**src/rtl/brownout_seq.sv**
```systemverilog
// Brownout detector sequencer: power-up settle, armed event monitoring and
// a descending vtrip calibration sweep, all clocked on the detector oscillator.
//
// state       | meaning
// ------------+----------------------------------------------------------
// S_OFF       | detector disabled, all drive outputs idle
// S_SETTLE    | detector enabled, waiting out the settle window
// S_ARMED     | monitoring brout_filt, accepting cal_start / vtrip changes
// S_CAL_STEP  | apply next sweep code, reload the dwell timer
// S_CAL_DWELL | hold the sweep code and watch for a trip
module brownout_seq #(
    parameter int SETTLE_CYC = 64,
    parameter int DWELL_CYC  = 16,
    parameter int EVT_W      = 8
) (
    input  logic             osc_ck,
    input  logic             rsb,
    input  logic             cfg_ena,
    input  logic [2:0]       cfg_vtrip,
    input  logic [2:0]       cfg_otrip,
    input  logic             cal_start,
    input  logic             evt_clr,
    input  logic             brout_filt,
    output logic             ena,
    output logic [2:0]       vtrip,
    output logic [2:0]       otrip,
    output logic             force_rc_osc,
    output logic             force_short_oneshot,
    output logic             armed,
    output logic             cal_busy,
    output logic             cal_done,
    output logic             cal_fail,
    output logic [2:0]       cal_code,
    output logic             brownout_evt,
    output logic [EVT_W-1:0] evt_cnt
);

    localparam int CNT_MAX = (SETTLE_CYC > DWELL_CYC) ? SETTLE_CYC : DWELL_CYC;
    localparam int CNT_W   = $clog2(CNT_MAX);

    typedef enum logic [2:0] {
        S_OFF,
        S_SETTLE,
        S_ARMED,
        S_CAL_STEP,
        S_CAL_DWELL
    } state_t;

    state_t             state_q, state_d;
    logic [CNT_W-1:0]   cnt_q, cnt_d;
    logic [2:0]         code_q, code_d;
    logic               trip_q, trip_d;
    logic               bs1_q, bs_q, bp_q;
    logic               ena_q, ena_d;
    logic [2:0]         vtrip_q, vtrip_d;
    logic [2:0]         otrip_q, otrip_d;
    logic               force_rc_osc_q, force_rc_osc_d;
    logic               force_short_q, force_short_d;
    logic               armed_q, armed_d;
    logic               cal_busy_q, cal_busy_d;
    logic               cal_done_q, cal_done_d;
    logic               cal_fail_q, cal_fail_d;
    logic [2:0]         cal_code_q, cal_code_d;
    logic               brownout_evt_q, brownout_evt_d;
    logic [EVT_W-1:0]   evt_cnt_q, evt_cnt_d;
    logic               rise;
    logic               trip_now;
    logic               in_cal;

    always_ff @(posedge osc_ck) begin
        if (!rsb) begin
            state_q        <= S_OFF;
            cnt_q          <= '0;
            code_q         <= '0;
            trip_q         <= 1'b0;
            bs1_q          <= 1'b0;
            bs_q           <= 1'b0;
            bp_q           <= 1'b0;
            ena_q          <= 1'b0;
            vtrip_q        <= '0;
            otrip_q        <= '0;
            force_rc_osc_q <= 1'b0;
            force_short_q  <= 1'b0;
            armed_q        <= 1'b0;
            cal_busy_q     <= 1'b0;
            cal_done_q     <= 1'b0;
            cal_fail_q     <= 1'b0;
            cal_code_q     <= '0;
            brownout_evt_q <= 1'b0;
            evt_cnt_q      <= '0;
        end else begin
            state_q        <= state_d;
            cnt_q          <= cnt_d;
            code_q         <= code_d;
            trip_q         <= trip_d;
            bs1_q          <= brout_filt;
            bs_q           <= bs1_q;
            bp_q           <= bs_q;
            ena_q          <= ena_d;
            vtrip_q        <= vtrip_d;
            otrip_q        <= otrip_d;
            force_rc_osc_q <= force_rc_osc_d;
            force_short_q  <= force_short_d;
            armed_q        <= armed_d;
            cal_busy_q     <= cal_busy_d;
            cal_done_q     <= cal_done_d;
            cal_fail_q     <= cal_fail_d;
            cal_code_q     <= cal_code_d;
            brownout_evt_q <= brownout_evt_d;
            evt_cnt_q      <= evt_cnt_d;
        end
    end

    // bs lags vtrip by the synchronizer depth, so the first dwell cycle still
    // reflects the previous code and is excluded from the trip decision.
    assign rise     = bs_q & ~bp_q;
    assign trip_now = trip_q | (bs_q & (cnt_q != CNT_W'(DWELL_CYC - 1)));

    always_comb begin
        state_d    = state_q;
        cnt_d      = cnt_q;
        code_d     = code_q;
        trip_d     = trip_q;
        cal_done_d = cal_done_q;
        cal_fail_d = cal_fail_q;
        cal_code_d = cal_code_q;

        if (!cfg_ena) begin
            state_d    = S_OFF;
            cal_done_d = 1'b0;
            cal_fail_d = 1'b0;
        end else begin
            case (state_q)
                S_OFF: begin
                    state_d = S_SETTLE;
                    cnt_d   = CNT_W'(SETTLE_CYC - 1);
                end
                S_SETTLE: begin
                    if (cnt_q == '0) state_d = S_ARMED;
                    else             cnt_d   = cnt_q - 1'b1;
                end
                S_ARMED: begin
                    // A calibration request wins over a simultaneous code change.
                    if (cal_start) begin
                        cal_done_d = 1'b0;
                        cal_fail_d = 1'b0;
                        code_d     = 3'd7;
                        state_d    = S_CAL_STEP;
                    end else if (cfg_vtrip != vtrip_q) begin
                        state_d = S_SETTLE;
                        cnt_d   = CNT_W'(SETTLE_CYC - 1);
                    end
                end
                S_CAL_STEP: begin
                    cnt_d   = CNT_W'(DWELL_CYC - 1);
                    trip_d  = 1'b0;
                    state_d = S_CAL_DWELL;
                end
                S_CAL_DWELL: begin
                    if (cnt_q == '0) begin
                        if (!trip_now) begin
                            cal_code_d = code_q;
                            cal_done_d = 1'b1;
                            state_d    = S_SETTLE;
                            cnt_d      = CNT_W'(SETTLE_CYC - 1);
                        end else if (code_q != 3'd0) begin
                            code_d  = code_q - 3'd1;
                            state_d = S_CAL_STEP;
                        end else begin
                            cal_code_d = 3'd0;
                            cal_fail_d = 1'b1;
                            cal_done_d = 1'b1;
                            state_d    = S_SETTLE;
                            cnt_d      = CNT_W'(SETTLE_CYC - 1);
                        end
                    end else begin
                        cnt_d  = cnt_q - 1'b1;
                        trip_d = trip_now;
                    end
                end
                default: state_d = S_OFF;
            endcase
        end
    end

    always_comb begin
        in_cal         = (state_d == S_CAL_STEP) || (state_d == S_CAL_DWELL);
        ena_d          = (state_d != S_OFF);
        force_rc_osc_d = (state_d == S_SETTLE) || in_cal;
        force_short_d  = in_cal;
        armed_d        = (state_d == S_ARMED);
        cal_busy_d     = in_cal;
        vtrip_d        = in_cal ? code_d : cfg_vtrip;
        otrip_d        = cfg_otrip;
        // Edges seen in the cycle the FSM leaves ARMED are dropped.
        brownout_evt_d = rise && (state_q == S_ARMED) && (state_d == S_ARMED);

        evt_cnt_d = evt_cnt_q;
        if (evt_clr)
            evt_cnt_d = brownout_evt_q ? EVT_W'(1) : '0;
        else if (brownout_evt_q && (evt_cnt_q != '1))
            evt_cnt_d = evt_cnt_q + EVT_W'(1);
    end

    assign ena                 = ena_q;
    assign vtrip               = vtrip_q;
    assign otrip               = otrip_q;
    assign force_rc_osc        = force_rc_osc_q;
    assign force_short_oneshot = force_short_q;
    assign armed               = armed_q;
    assign cal_busy            = cal_busy_q;
    assign cal_done            = cal_done_q;
    assign cal_fail            = cal_fail_q;
    assign cal_code            = cal_code_q;
    assign brownout_evt        = brownout_evt_q;
    assign evt_cnt             = evt_cnt_q;

endmodule
```
**config.mk**
```make
export PLATFORM = asap7
export DESIGN_NAME = brownout_seq
export DESIGN_NICKNAME = d
export VERILOG_FILES = /design/src/rtl/brownout_seq.sv
export SDC_FILE = /design/constraint.sdc
export NUM_CORES = 1
export LEC_CHECK = 0
export BUFFER_PORTS_ARGS = -buffer_cell BUFx2_ASAP7_75t_R
export CAP_MARGIN = 20
export CORE_ASPECT_RATIO = 0.75
export CORE_MARGIN = 2
export CORE_UTILIZATION = 50
export CORNER = TC
export CTS_BUF_LIST = BUFx2_ASAP7_75t_R
export DETAILED_ROUTE_END_ITERATION = 8
export PLACE_DENSITY_LB_ADDON = 0.08
export SLEW_MARGIN = 20
export SYNTH_ARGS = -nofsm -noshare
export SYNTH_HDL_FRONTEND = slang
export SYNTH_SLANG_ARGS = --single-unit
```
**constraint.sdc**
```tcl
# times in ps, capacitances in fF
create_clock -name osc_ck -period 380 [get_ports osc_ck]
set_clock_uncertainty 5 [all_clocks]
set_input_delay 76 -clock osc_ck [delete_from_list [all_inputs] [get_ports osc_ck]]
set_output_delay 76 -clock osc_ck [all_outputs]
set_load 10 [all_outputs]
```
Word level (Yosys, flattened, before mapping)
Cells that the tools add are included.

Flip-flop bits (word level): 40. Input port bits: 12.

Add/sub/neg operators: 3. Eq/ne operators: 22. Mux-type cells: 37. Bitwise operators: 4. Reductions and logical operators: 19.

Operators with widths (count): 3-bit 2-to-1 mux (13); 6-bit 2-to-1 mux (6); 6-bit one-hot mux with 5 select lines (1); 2-bit inequality test (second input constant) (9); 8-bit 2-to-1 mux (2); 3-bit one-hot mux with 5 select lines (1); 3-bit by 2-bit == test with 1-bit output (second input constant) (4); 8-bit by 1-bit adder with 8-bit output (second input constant) (1); 1-bit 2-to-1 mux (8); 8-bit inequality test (second input constant) (1); 4-bit AND reduction (2); 3-bit by 1-bit == test with 1-bit output (second input constant) (2); 3-bit == test (second input constant) (2); 6-bit logical NOT (1); 6-bit by 4-bit inequality test with 1-bit output (second input constant) (1); 1-bit one-hot mux with 2 select lines (3); 3-bit one-hot mux with 2 select lines (1); 6-bit AND reduction (1); 2-bit nonzero test (3); 3-bit nonzero test (2); 6-bit by 1-bit subtractor with 6-bit output (second input constant) (1); 5-bit AND reduction (1); 5-bit nonzero test (1); 2-bit 2-to-1 mux (2); 12 further kinds (16).

Depth between registers and ports, before layout
Gate-level depths: netlist of the first run.

Word-level depth: 10. Depth in mapped cells: 7. Gate-level depth less buffers: 6.

Worst setup path before layout of the first run
Ideal clock, no wire load.

Path kind: in2reg. Start: input port cfg_vtrip[1]. End: register brownout_evt_q, in the netlist brownout_evt. Setup time: 20.5 ps. Arrival: 274.6 ps. Required time: 354.5 ps. Slack: 79.9 ps. Cell stages on the path: 6. Buffers on the path: 0. Path through: XNOR2x2 -> OR3x1 -> OA211x2 -> NAND2x1 -> AND4x2 -> AND5x2.

Longest elaborated chain between the ends: 7.

Ends and longest elaborated chain: start, declared (RTL line 19) `input logic [2:0] cfg_vtrip,`; 3-bit inequality test (RTL line 149) `end else if (cfg_vtrip != vtrip_q) begin`; 3-bit 2-to-1 mux (RTL line 149); 3-bit 2-to-1 mux (RTL line 144) `if (cal_start) begin`; 3-bit one-hot mux with 5 select lines (RTL line 133) `case (state_q)`; 3-bit 2-to-1 mux (RTL line 128) `if (!cfg_ena) begin`; 3-bit by 2-bit == test with 1-bit output (RTL line 196) `brownout_evt_d = rise && (state_q == S_ARMED) && (state_d == S_ARMED);`; 1-bit logical AND (RTL line 196); end signal, assigned (RTL line 109) `brownout_evt_q <= brownout_evt_d;`; end, declared (RTL line 64) `logic brownout_evt_q, brownout_evt_d;`.

No other way between the ends. A chain may end at the register's enable or synchronous reset.

Worst setup path in the final report of the first run
Start: register cnt_q[3]. End: register cnt_q[1].

Longest elaborated chain between the ends: 6. Elaborated cells on any way between the ends: 10.

Ends and longest elaborated chain: start, declared (RTL line 50) `logic [CNT_W-1:0] cnt_q, cnt_d;`; start signal, assigned (RTL line 93) `cnt_q <= cnt_d;`; 6-bit by 4-bit inequality test with 1-bit output (RTL line 117) `assign trip_now = trip_q | (bs_q & (cnt_q != CNT_W'(DWELL_CYC - 1)));`; 1-bit AND (RTL line 117); 1-bit bitwise OR (RTL line 117); 6-bit 2-to-1 mux (RTL line 161) `if (!trip_now) begin`; 6-bit 2-to-1 mux (RTL line 160) `if (cnt_q == '0) begin`; 6-bit one-hot mux with 5 select lines (RTL line 133).

Parallel ways exist; a longest one is shown, timed or not.

==> run_results.csv, run 1 <==
group,metric,value,unit
sta,clock.fmax,3057,MHz
sta,tightest_slew,83.41,ps
yosys,synth-seq-cells,40,
drt,vias,2108,
placement,dp_hpwl,441.9,µm
pwr,peakVddDrop,1.981,mV
cells_and_area,nets,283,
sta,drv_slew,0,
drt,finalWirelength,565,µm
setup_path,path_class,"register to register",
floorplanning,die_h,10.78,µm
cts,cts.repair.resized,0,
drt,dr.pass1.iters,2,
yosys,avgSynthCellArea,0.1287,µm²
cells_and_area,drive_above_1_share,37.87,%
floorplanning,die_w,13.04,µm
yosys,syn_nets,250,
sta,setup_viol,0,
job,maxCapViolations,0,
cts,path_clk_slew,42,ps
sta,slew_headroom,73.93,%
floorplanning,dieArea,140.5,µm²
setup_path,cp.required,419,ps
grt,grt_pass1_vias,1868,
floorplanning,io_pins,37,
sta,fin_crit,327.1,ps
cts,clk_latency,56,ps
setup_path,end_kind,"register",
worst_hold_path,holdCritStartpoint,"cfg_otrip[1]",
worst_hold_path,whs_endpoint,"otrip[1]$_SDFF_PN0_",
drt,wl_per_cell,1.766,µm
cells_and_area,antenna_cells,0,
grt,grt.overflow.total,0,
setup_path,cp-start-kind,"register",
placement,gp_congestion,0.5596,
cts,cts_made_buffers,5,
yosys,yosys_warnings,1,
sta,whs,25.23,ps
cells_and_area,synthToLayoutAreaGrowth,11.56,%
pwr,power,0.2323,mW
yosys,netlist_area,30.63,µm²
worst_hold_path,hp-class,"primary input to register",
run_status,status,"finished clean",
drt,drt_iter0_markers,35,
cts,ctsLongestPathBuffers,2,
yosys,syn_inst,238,
grt,grt_pass1_wl,906,µm
setup_path,reg2reg_slack,53,ps
grt,grt_usage,5.044,%
drt,ant_nets,0,
drt,vias_per_cell,6.588,
pwr,leakage,30.06,nW
placement,portBuffers,36,
cts,cts_setup_buffers,0,
cts,clock-root-buffer,"BUFx2",
sta,period_share,86.09,%
drt,remaining_drc_errors,0,
cts,cts_sinks,40,
yosys,synth.distinct_cells,36,
floorplanning,start_util,52.74,%
sta,final.setup.tns,0,ps
cells_and_area,final_cell_mix,"INVx1 (41), BUFx2 (41), DFFHQNx1 (40)",
yosys,ys_seq_area_share,38.08,%
cts,holdBufCountCts,0,
grt,grt_max_degree,20,
floorplanning,row_count,24,
pwr,powerDensity,6798,mW/mm²
setup_path,path_max_fanout,7,
setup_path,arrival,366,ps
setup_path,rr_endpoint,"cnt_q[1]$_SDFFE_PN0P_",
worst_hold_path,hold_path_depth,2,
setup_path,r2r-start,"cnt_q[3]$_SDFFE_PN0P_",
sta,hold_viol,0,
sta,rsz0062_at_grt,"false",
floorplanning,core_area,58.09,µm²
setup_path,rr_worst_depth,6,
cts,cts_tree,"built",
cts,h-tree-depth,2,
[flip-flops by register name, indices dropped and copies added, names as in the netlist]
signal	count
brownout_evt	1
bs1_q	1
cal_busy	1
trip_q	1
cal_fail	1
bp_q	1
vtrip	3
otrip	3
code_q	3
cal_code	3
ena	1
bs_q	1
force_rc_osc	1
state_q	3
cnt_q	6
cal_done	1
armed	1
evt_cnt	8
[synthesized netlist by cell type]
| cell | number | area, µm² |
|---|---|---|
| OA211x2 | 10 | 1.166 |
| OR2x4 | 1 | 0.1166 |
| OA21x2 | 6 | 0.6124 |
| BUFx2 | 6 | 0.4374 |
| XNOR2x2 | 6 | 0.9623 |
| AO221x2 | 1 | 0.1604 |
| AO21x1 | 14 | 1.225 |
| AND4x1 | 3 | 0.3062 |
| OAI22x1 | 4 | 0.5832 |
| DFFHQNx1 | 40 | 11.66 |
| BUFx6f | 5 | 0.7290 |
| NAND2x1 | 15 | 1.312 |
| OR5x1 | 2 | 0.2333 |
| AOI211x1 | 2 | 0.3499 |
| OR4x2 | 1 | 0.1166 |
| AND3x2 | 1 | 0.1021 |
| AND5x2 | 1 | 0.2916 |
| NAND3x2 | 2 | 0.5832 |
| AND5x1 | 2 | 0.2333 |
| INVx1 | 41 | 1.793 |
| OR2x2 | 5 | 0.4374 |
| NOR3x1 | 1 | 0.1604 |
| OR3x1 | 8 | 0.6998 |
| OAI21x1 | 5 | 0.5832 |
| AND3x1 | 10 | 0.8748 |
| NAND3x1 | 3 | 0.4811 |
| AO221x1 | 1 | 0.1458 |
| AND2x2 | 21 | 1.837 |
| OA31x2 | 1 | 0.2187 |
| OR4x1 | 3 | 0.3062 |
| XOR2x2 | 1 | 0.1604 |
| AND4x2 | 1 | 0.1166 |
| NOR2x1 | 5 | 0.4374 |
| AOI21x1 | 7 | 0.8165 |
| AOI22x1 | 1 | 0.1458 |
| AO32x1 | 2 | 0.2333 |
[kinds of logic after synthesis]
kind of cell	Yosys count	synth area share [%]
XOR/XNOR	7	3.665
buffers and inverters	52	9.662
flip-flops	40	38.08
AND/OR/NAND/NOR	85	28.22
AO/OA/AOI/OAI	54	20.37
[metal layers]
metal	global-route usage [%]	wire, µm
M7	0	0
M6	0	0
M5	1.466	21
M4	2.487	69
M3	7.811	219
M2	13.05	256
[through the flow]
stage | instance area (µm²) | setup WS (ps) | std cells | utilization [%]
floorplan | 30.63 | 79.92 | 238 | -
global placement | 33.58 | 55.19 | 312 | 57.81
detailed placement | 33.58 | 53.82 | 312 | 57.81
CTS | 34.18 | 54.70 | 320 | 58.84
global route | 34.18 | 42.19 | 320 | 58.84
finish | 34.18 | 52.87 | 320 | 58.84
[where the power goes]
part / leakage [nW] / internal [mW] / switching [mW]
combinational: 20.6 / 0.0161 / 0.0217
sequential: 8.90 / 0.127 / 0.00563
clock: 0.597 / 0.0170 / 0.0449
[layout make-up]
class / instances / area, µm²
clock buffer: 5 / 0.3645
clock inverter: 3 / 0.2333
fill: 308 / 23.91
inverter: 41 / 1.793
multi-input combinational: 146 / 16.01
sequential: 40 / 11.66
tap: 48 / 1.400
timing repair buffer: 37 / 2.712
[critical path, stage by stage (launching register included)]
cell and delay (ps):
DFFHQNx1 89, OR4x2 57, OAI21x1 30, OR3x1 36
AND3x2 47, AO21x1 22, OA211x2 26
[worst max path at each step]
stage | from | to | slack [ps] | cells past startpoint
floorplan | cfg_vtrip[1] | brownout_evt$_SDFF_PN0_ | 80 | 6
global placement | cfg_vtrip[2] | brownout_evt$_SDFF_PN0_ | 55 | 7
detailed placement | cfg_vtrip[2] | brownout_evt$_SDFF_PN0_ | 54 | 7
CTS | cnt_q[3]$_SDFFE_PN0P_ | cnt_q[1]$_SDFFE_PN0P_ | 55 | 6
global route | cnt_q[3]$_SDFFE_PN0P_ | cnt_q[1]$_SDFFE_PN0P_ | 42 | 6
finish | cnt_q[3]$_SDFFE_PN0P_ | cnt_q[1]$_SDFFE_PN0P_ | 53 | 6
Power figures use the tool's default switching activity.
==> run 2, diff against run 1 <==
Settings changed: CELL_PAD_IN_SITES_DETAIL_PLACEMENT from default to 0, CELL_PAD_IN_SITES_GLOBAL_PLACEMENT from default to 1, CORE_UTILIZATION 50 to 46.
==> run 2 against run 1 <==
Net effect: setup slack worse by 2.9 ps; final area up 0.30%; cell count up 0.63%; via count up 0.14%; maximum frequency down 0.88%; flip-flop and latch count unchanged; total power up 1.1%; first-iteration DRC count up 140%; clock power up 4.5%.
==> run_results.csv, run 2 (synthesis results as in run 1) <==
group,metric,value,unit
cts,clock-root-buffer,"BUFx2",
placement,place_area,33.64,µm²
drt,ant_nets,0,
cells_and_area,nets,283,
cells_and_area,drive_above_1_share,37.87,%
sta,rsz0062_at_grt,"false",
placement,gp_congestion,0.5676,
pwr,peakVddDrop,1.733,mV
cts,cts_made_buffers,5,
cells_and_area,final_cell_mix,"INVx1 (41), BUFx2 (41), DFFHQNx1 (40)",
cells_and_area,synthToLayoutAreaGrowth,11.90,%
cells_and_area,largest_reg_flops,8,
cts,cts_sinks,40,
worst_hold_path,hold_path_depth,2,
cts,path_clk_slew,42,ps
pwr,leakage,30.14,nW
cts,cts_setup_buffers,0,
setup_path,cp-start-kind,"register",
cts,holdBufCountCts,0,
grt,grt.overflow.total,0,
job,maxCapViolations,0,
worst_hold_path,whs_endpoint,"bs1_q$_SDFF_PN0_",
pwr,powerDensity,6855,mW/mm²
placement,dp_cells,314,
cts,ctsLongestPathBuffers,2,
floorplanning,die_w,13.42,µm
sta,slew_headroom,73.55,%
sta,setup_viol,0,
sta,drv_slew,0,
grt,grt_pass1_wl,939,µm
sta,tightest_slew,84.65,ps
worst_hold_path,hp-class,"primary input to register",
floorplanning,io_pins,37,
setup_path,crit_chain,"INVx1 -> OR5x1 -> OA211x2 -> NAND2x1 -> AND4x2 -> AND5x2",
setup_path,rr_endpoint,"brownout_evt$_SDFF_PN0_",
cells_and_area,fin_cells,322,
drt,vias_per_cell,6.556,
sta,final.setup.tns,0,ps
drt,vias,2111,
cells_and_area,final_cell_area,34.28,µm²
setup_path,cpPeakStageDelay,93,ps
cells_and_area,fin_util,54.36,%
sta,period_share,86.85,%
grt,grt_max_degree,20,
cts,h-tree-depth,2,
setup_path,reg2reg_slack,50,ps
grt,grt_pass1_vias,1891,
floorplanning,row_count,25,
drt,wl_per_cell,1.789,µm
sta,clock.fmax,3030,MHz
drt,remaining_drc_errors,0,
cts,cts.repair.resized,0,
setup_path,slowest_stage,"DFFHQNx1",
floorplanning,die_h,11.07,µm
sta,fin_crit,330.0,ps
setup_path,path_class,"register to register",
setup_path,cp.required,419,ps
cts,clk_latency,57,ps
placement,portBuffers,36,
setup_path,path_max_fanout,10,
drt,drt_iter0_markers,84,
setup_path,end_kind,"register",
sta,hold_viol,0,
cells_and_area,multi_input_area,16.01,µm²
cells_and_area,regArea,11.66,µm²
cells_and_area,antenna_cells,0,
worst_hold_path,holdCritStartpoint,"brout_filt",
setup_path,arrival,369,ps
drt,finalWirelength,576,µm
cts,cts_tree,"built",
floorplanning,dieArea,148.5,µm²
placement,dp_hpwl,450.9,µm
cells_and_area,fill_cells,345,
grt,grt_usage,4.823,%
setup_path,rr_worst_depth,6,
drt,dr.pass1.iters,2,
run_status,status,"finished clean",
floorplanning,core_area,63.06,µm²
floorplanning,start_util,48.58,%
setup_path,r2r-start,"state_q[1]$_SDFF_PN0_",
[run 2: cell count changes in the layout (fill, tap and decap cells not counted)]
cell,delta
INVx6,+1
INVx4,+1
INVx5,-1
INVx2,-1
[run 2: worst max-delay path, delay by kind of cell, from the launching register on]
| family | cells | cell delay, ps |
|---|---|---|
| buffers and inverters | 1 | 32 |
| AOI/OAI and AO/OA | 1 | 44 |
| DFF | 1 | 93 |
| and+or+nand+nor | 4 | 143 |
[run 2: area by class of cell]
type | instances | share of cell area [%]
Tap cell | 50 | 4.254
Timing Repair Buffer | 37 | 7.912
Inverter | 41 | 5.232
Clock buffer | 5 | 1.063
Sequential cell | 40 | 34.03
Clock inverter | 3 | 0.8082
Multi-Input combinational cell | 146 | 46.70
[run 2: report_power, final]
group | switching (mW) | internal, mW | leakage [nW] | total, mW
sequential | 0.00553 | 0.127 | 8.90 | 0.133
clock | 0.0468 | 0.0178 | 0.674 | 0.0646
combinational | 0.0217 | 0.0161 | 20.6 | 0.0378
total | 0.0741 | 0.161 | 30.1 | 0.235
[run 2: worst max path at each step]
stage | from | to | cells past startpoint
after global routing | state_q[1]$_SDFF_PN0_ | brownout_evt$_SDFF_PN0_ | 6
after CTS | state_q[1]$_SDFF_PN0_ | brownout_evt$_SDFF_PN0_ | 6
final | state_q[1]$_SDFF_PN0_ | brownout_evt$_SDFF_PN0_ | 6
after detailed placement | cfg_vtrip[2] | vtrip[0]$_SDFF_PN0_ | 7
after floorplan | cfg_vtrip[1] | brownout_evt$_SDFF_PN0_ | 6
after global placement | cfg_vtrip[2] | brownout_evt$_SDFF_PN0_ | 7
[run 2: metrics by stage]
| step | setup slack, ps | hold slack (ps) | total power [mW] |
|---|---|---|---|
| 5_1_grt | 41.68 | 21.17 | 0.2421 |
| 6_report | 49.98 | 24.66 | 0.2350 |
| 3_5_place_dp | 51.61 | 44.26 | 0.1762 |
| 4_1_cts | 51.88 | 24.02 | 0.2365 |
| 3_3_place_gp | 55.00 | 45.33 | 0.1763 |
| 2_1_floorplan | 79.92 | 43.86 | 0.1711 |
[run 2: per-layer routing]
| layer | track usage (%) | vias up | wire length, µm |
|---|---|---|---|
| M6 | 0 | 0 | 0 |
| M5 | 1.370 | 0 | 20 |
| M2 | 12.61 | 1101 | 272 |
| M3 | 7.822 | 125 | 229 |
| M4 | 1.838 | 24 | 54 |
| M7 | 0 | - | 0 |
| M1 | - | 861 | - |
==> run 3, diff against run 2 <==
Settings changed: ABC_AREA from default to 1.
==> run 3 against run 2 <==
Net effect: wire length is 4.0% higher; core utilization up 0.80 points; final area grew 9.2%; sequential power about the same; maximum frequency rose by 0.88%; clock-buffer cell count stayed put; global-route usage about the same; critical path depth up 4; area after synthesis grew 7.5%; critical path type unchanged; critical endpoint is now cnt_q[4]$_SDFFE_PN0P_; largest cell class unchanged; largest power group unchanged.
==> run_results.csv, run 3 <==
group,metric,value,unit
run_status,status,"finished clean",
floorplanning,row_count,26,
sta,slew_headroom,79.69,%
placement,dp_slack,53.21,ps
yosys,synth.distinct_cells,29,
sta,hold_viol,0,
cells_and_area,largest_reg_flops,8,
sta,fin_crit,327.1,ps
pwr,power,0.2375,mW
cells_and_area,final_common_cell,"INVx1",
sta,rsz0062_at_grt,"false",
floorplanning,start_util,48.52,%
setup_path,path_class,"register to register",
placement,dp_hpwl,490.1,µm
cells_and_area,fill_cells,388,
floorplanning,die_w,13.77,µm
pwr,peakVddDrop,1.919,mV
yosys,synth-xor-area-share,2.923,%
cts,path_clk_slew,41,ps
sta,fin_ws,52.85,ps
setup_path,cp.required,423,ps
yosys,yosysMostFrequentCell,"INVx1",
yosys,synthAdderAreaFrac,0,%
drt,wl_per_cell,1.637,µm
yosys,avgSynthCellArea,0.1206,µm²
yosys,async_flop_share,0,%
floorplanning,core_area,67.86,µm²
pwr,leakage,33.14,nW
yosys,yosys_warnings,1,
drt,finalWirelength,599,µm
floorplanning,die_h,11.33,µm
yosys,synth_simple_gate_area_share,31.13,%
placement,portBuffers,36,
yosys,netlist_area,32.92,µm²
yosys,synth-seq-cells,40,
yosys,ys_seq_area_share,35.43,%
cts,cts_tree,"built",
grt,grt_usage,4.780,%
grt,grt_max_degree,19,
worst_hold_path,hp-class,"primary input to register",
placement,gp_congestion,0.5844,
drt,remaining_drc_errors,0,
cts,cts_sinks,40,
cells_and_area,final_cell_mix,"INVx1 (47), BUFx2 (41), DFFHQNx1 (40)",
cts,ctsLongestPathBuffers,2,
cells_and_area,nets,325,
setup_path,path_max_fanout,6,
sta,final.setup.tns,0,ps
cells_and_area,antenna_cells,0,
cts,clock-root-buffer,"BUFx2",
yosys,synth_area_leader_cell,"DFFHQNx1",
setup_path,arrival,370,ps
sta,setup_viol,0,
pwr,powerDensity,6344,mW/mm²
drt,wl_m4,55,µm
cells_and_area,drive_above_1_share,32.80,%
yosys,synth_top_area_share,35.43,%
drt,dr.pass1.iters,2,
grt,grt_pass1_vias,1972,
setup_path,end_kind,"register",
cts,cts.repair.resized,0,
yosys,synth_comb_area_leader,"simple AND/OR/NAND/NOR gates",
floorplanning,io_pins,37,
sta,period_share,86.09,%
cts,h-tree-depth,2,
yosys,synth_commonest_cells,"INVx1 (47), DFFHQNx1 (40), NOR2x1 (27)",
drt,drt_iter0_markers,51,
sta,drv_slew,0,
drt,wl_m2,300,µm
yosys,synth_compound_area_share,22.36,%
yosys,synthTopCellsByArea,"DFFHQNx1 (35%), NOR2x1 (7.2%), AOI21x1 (6.7%)",
grt,grt.overflow.total,0,
sta,clock.fmax,3057,MHz
cts,clk_latency,56,ps
setup_path,cp-start-kind,"register",
sta,tightest_slew,64.99,ps
cts,holdBufCountCts,0,
floorplanning,dieArea,155.9,µm²
drt,vias_per_cell,6.221,
grt,grt_pass1_wl,970,µm
drt,vias,2277,
cts,cts_made_buffers,5,
yosys,syn_inst,273,
drt,m3_length,226,µm
yosys,synth_ff_type,"DFFHQNx1",
cells_and_area,synthToLayoutAreaGrowth,13.68,%
job,maxCapViolations,0,
yosys,syn_nets,285,
drt,ant_nets,0,
cts,cts_setup_buffers,0,
run 3: cell count changes in the layout (fill, tap and decap cells not counted), moves of 4 or more:
cell / change
OA21x2: +4
XOR2x2: +4
AOI21x1: +12
OA211x2: -9
XNOR2x2: -5
OR2x2: -4
INVx1: +6
AND3x1: +4
OAI22x1: -4
INVx2: +4
NAND2x2: +6
NOR2x1: +22
OAI21x1: +9
AO21x1: +6
run 3: final timing paths:
| path | from | to | slack, ps | depth (start not counted) |
|---|---|---|---|---|
| min | cfg_otrip[0] | otrip[0]$_SDFF_PN0_ | 26 | 2 |
| max reg2reg | cnt_q[0]$_SDFFE_PN0P_ | cnt_q[4]$_SDFFE_PN0P_ | 53 | 10 |
| max | cnt_q[0]$_SDFFE_PN0P_ | cnt_q[4]$_SDFFE_PN0P_ | 53 | 10 |
| min reg2reg | bs1_q$_SDFF_PN0_ | bs_q$_SDFF_PN0_ | 43 | 1 |
run 3: worst max-delay path, cell delays in order, from the launching register on:
cell and delay, ps:
DFFHQNx1 83, NAND3x2 34, NOR3x2 32, NAND2x2 28
INVx3 15, NAND2x2 15, NAND2x2 16, NOR2x2 25
INVx3 20, AO21x1 31, NOR2x2 10
run 3: layout make-up:
class | instances | area, µm² | area share (%)
inverters | 51 | 2.318 | 6.194
well taps | 52 | 1.516 | 4.051
flip-flops and latches | 40 | 11.66 | 31.16
clock buffers | 5 | 0.3645 | 0.9739
multi-input cells | 177 | 18.57 | 49.63
repair buffers | 38 | 2.799 | 7.480
clock inverters | 3 | 0.1895 | 0.5064
run 3: power by group:
group          internal [mW]  switching (mW)
Combinational         0.0178          0.0293
Clock                 0.0159          0.0428
Sequential             0.127         0.00439
Total                  0.161          0.0764
run 3: metrics by stage:
| stage | area, µm² | hold slack, ps | utilization [%] | instances |
|---|---|---|---|---|
| after floorplan | 32.92 | 43.86 | - | 273 |
| after global placement | 36.87 | 44.39 | 54.34 | 358 |
| after detailed placement | 36.87 | 44.49 | 54.34 | 358 |
| after CTS | 37.43 | 25.41 | 55.16 | 366 |
| after global routing | 37.43 | 21.89 | 55.16 | 366 |
| final | 37.43 | 25.69 | 55.16 | 366 |
run 3: routing by layer:
metal | GRT usage, % | share of wire (%)
M2 | 12.60 | 50
M7 | 0 | 0
M5 | 1.178 | 2.7
M4 | 2.366 | 9.2
M6 | 0 | 0
M3 | 7.243 | 38
run 3: logic make-up (layout without fill, tap and decap cells):
kind of cell              after synthesis  in the layout
and+or+nand+nor                       103            103
AOI/OAI and AO/OA                      68             68
buffers and inverters                  56             97
DFF                                    40             40
xor gates and xnor gates                6              6
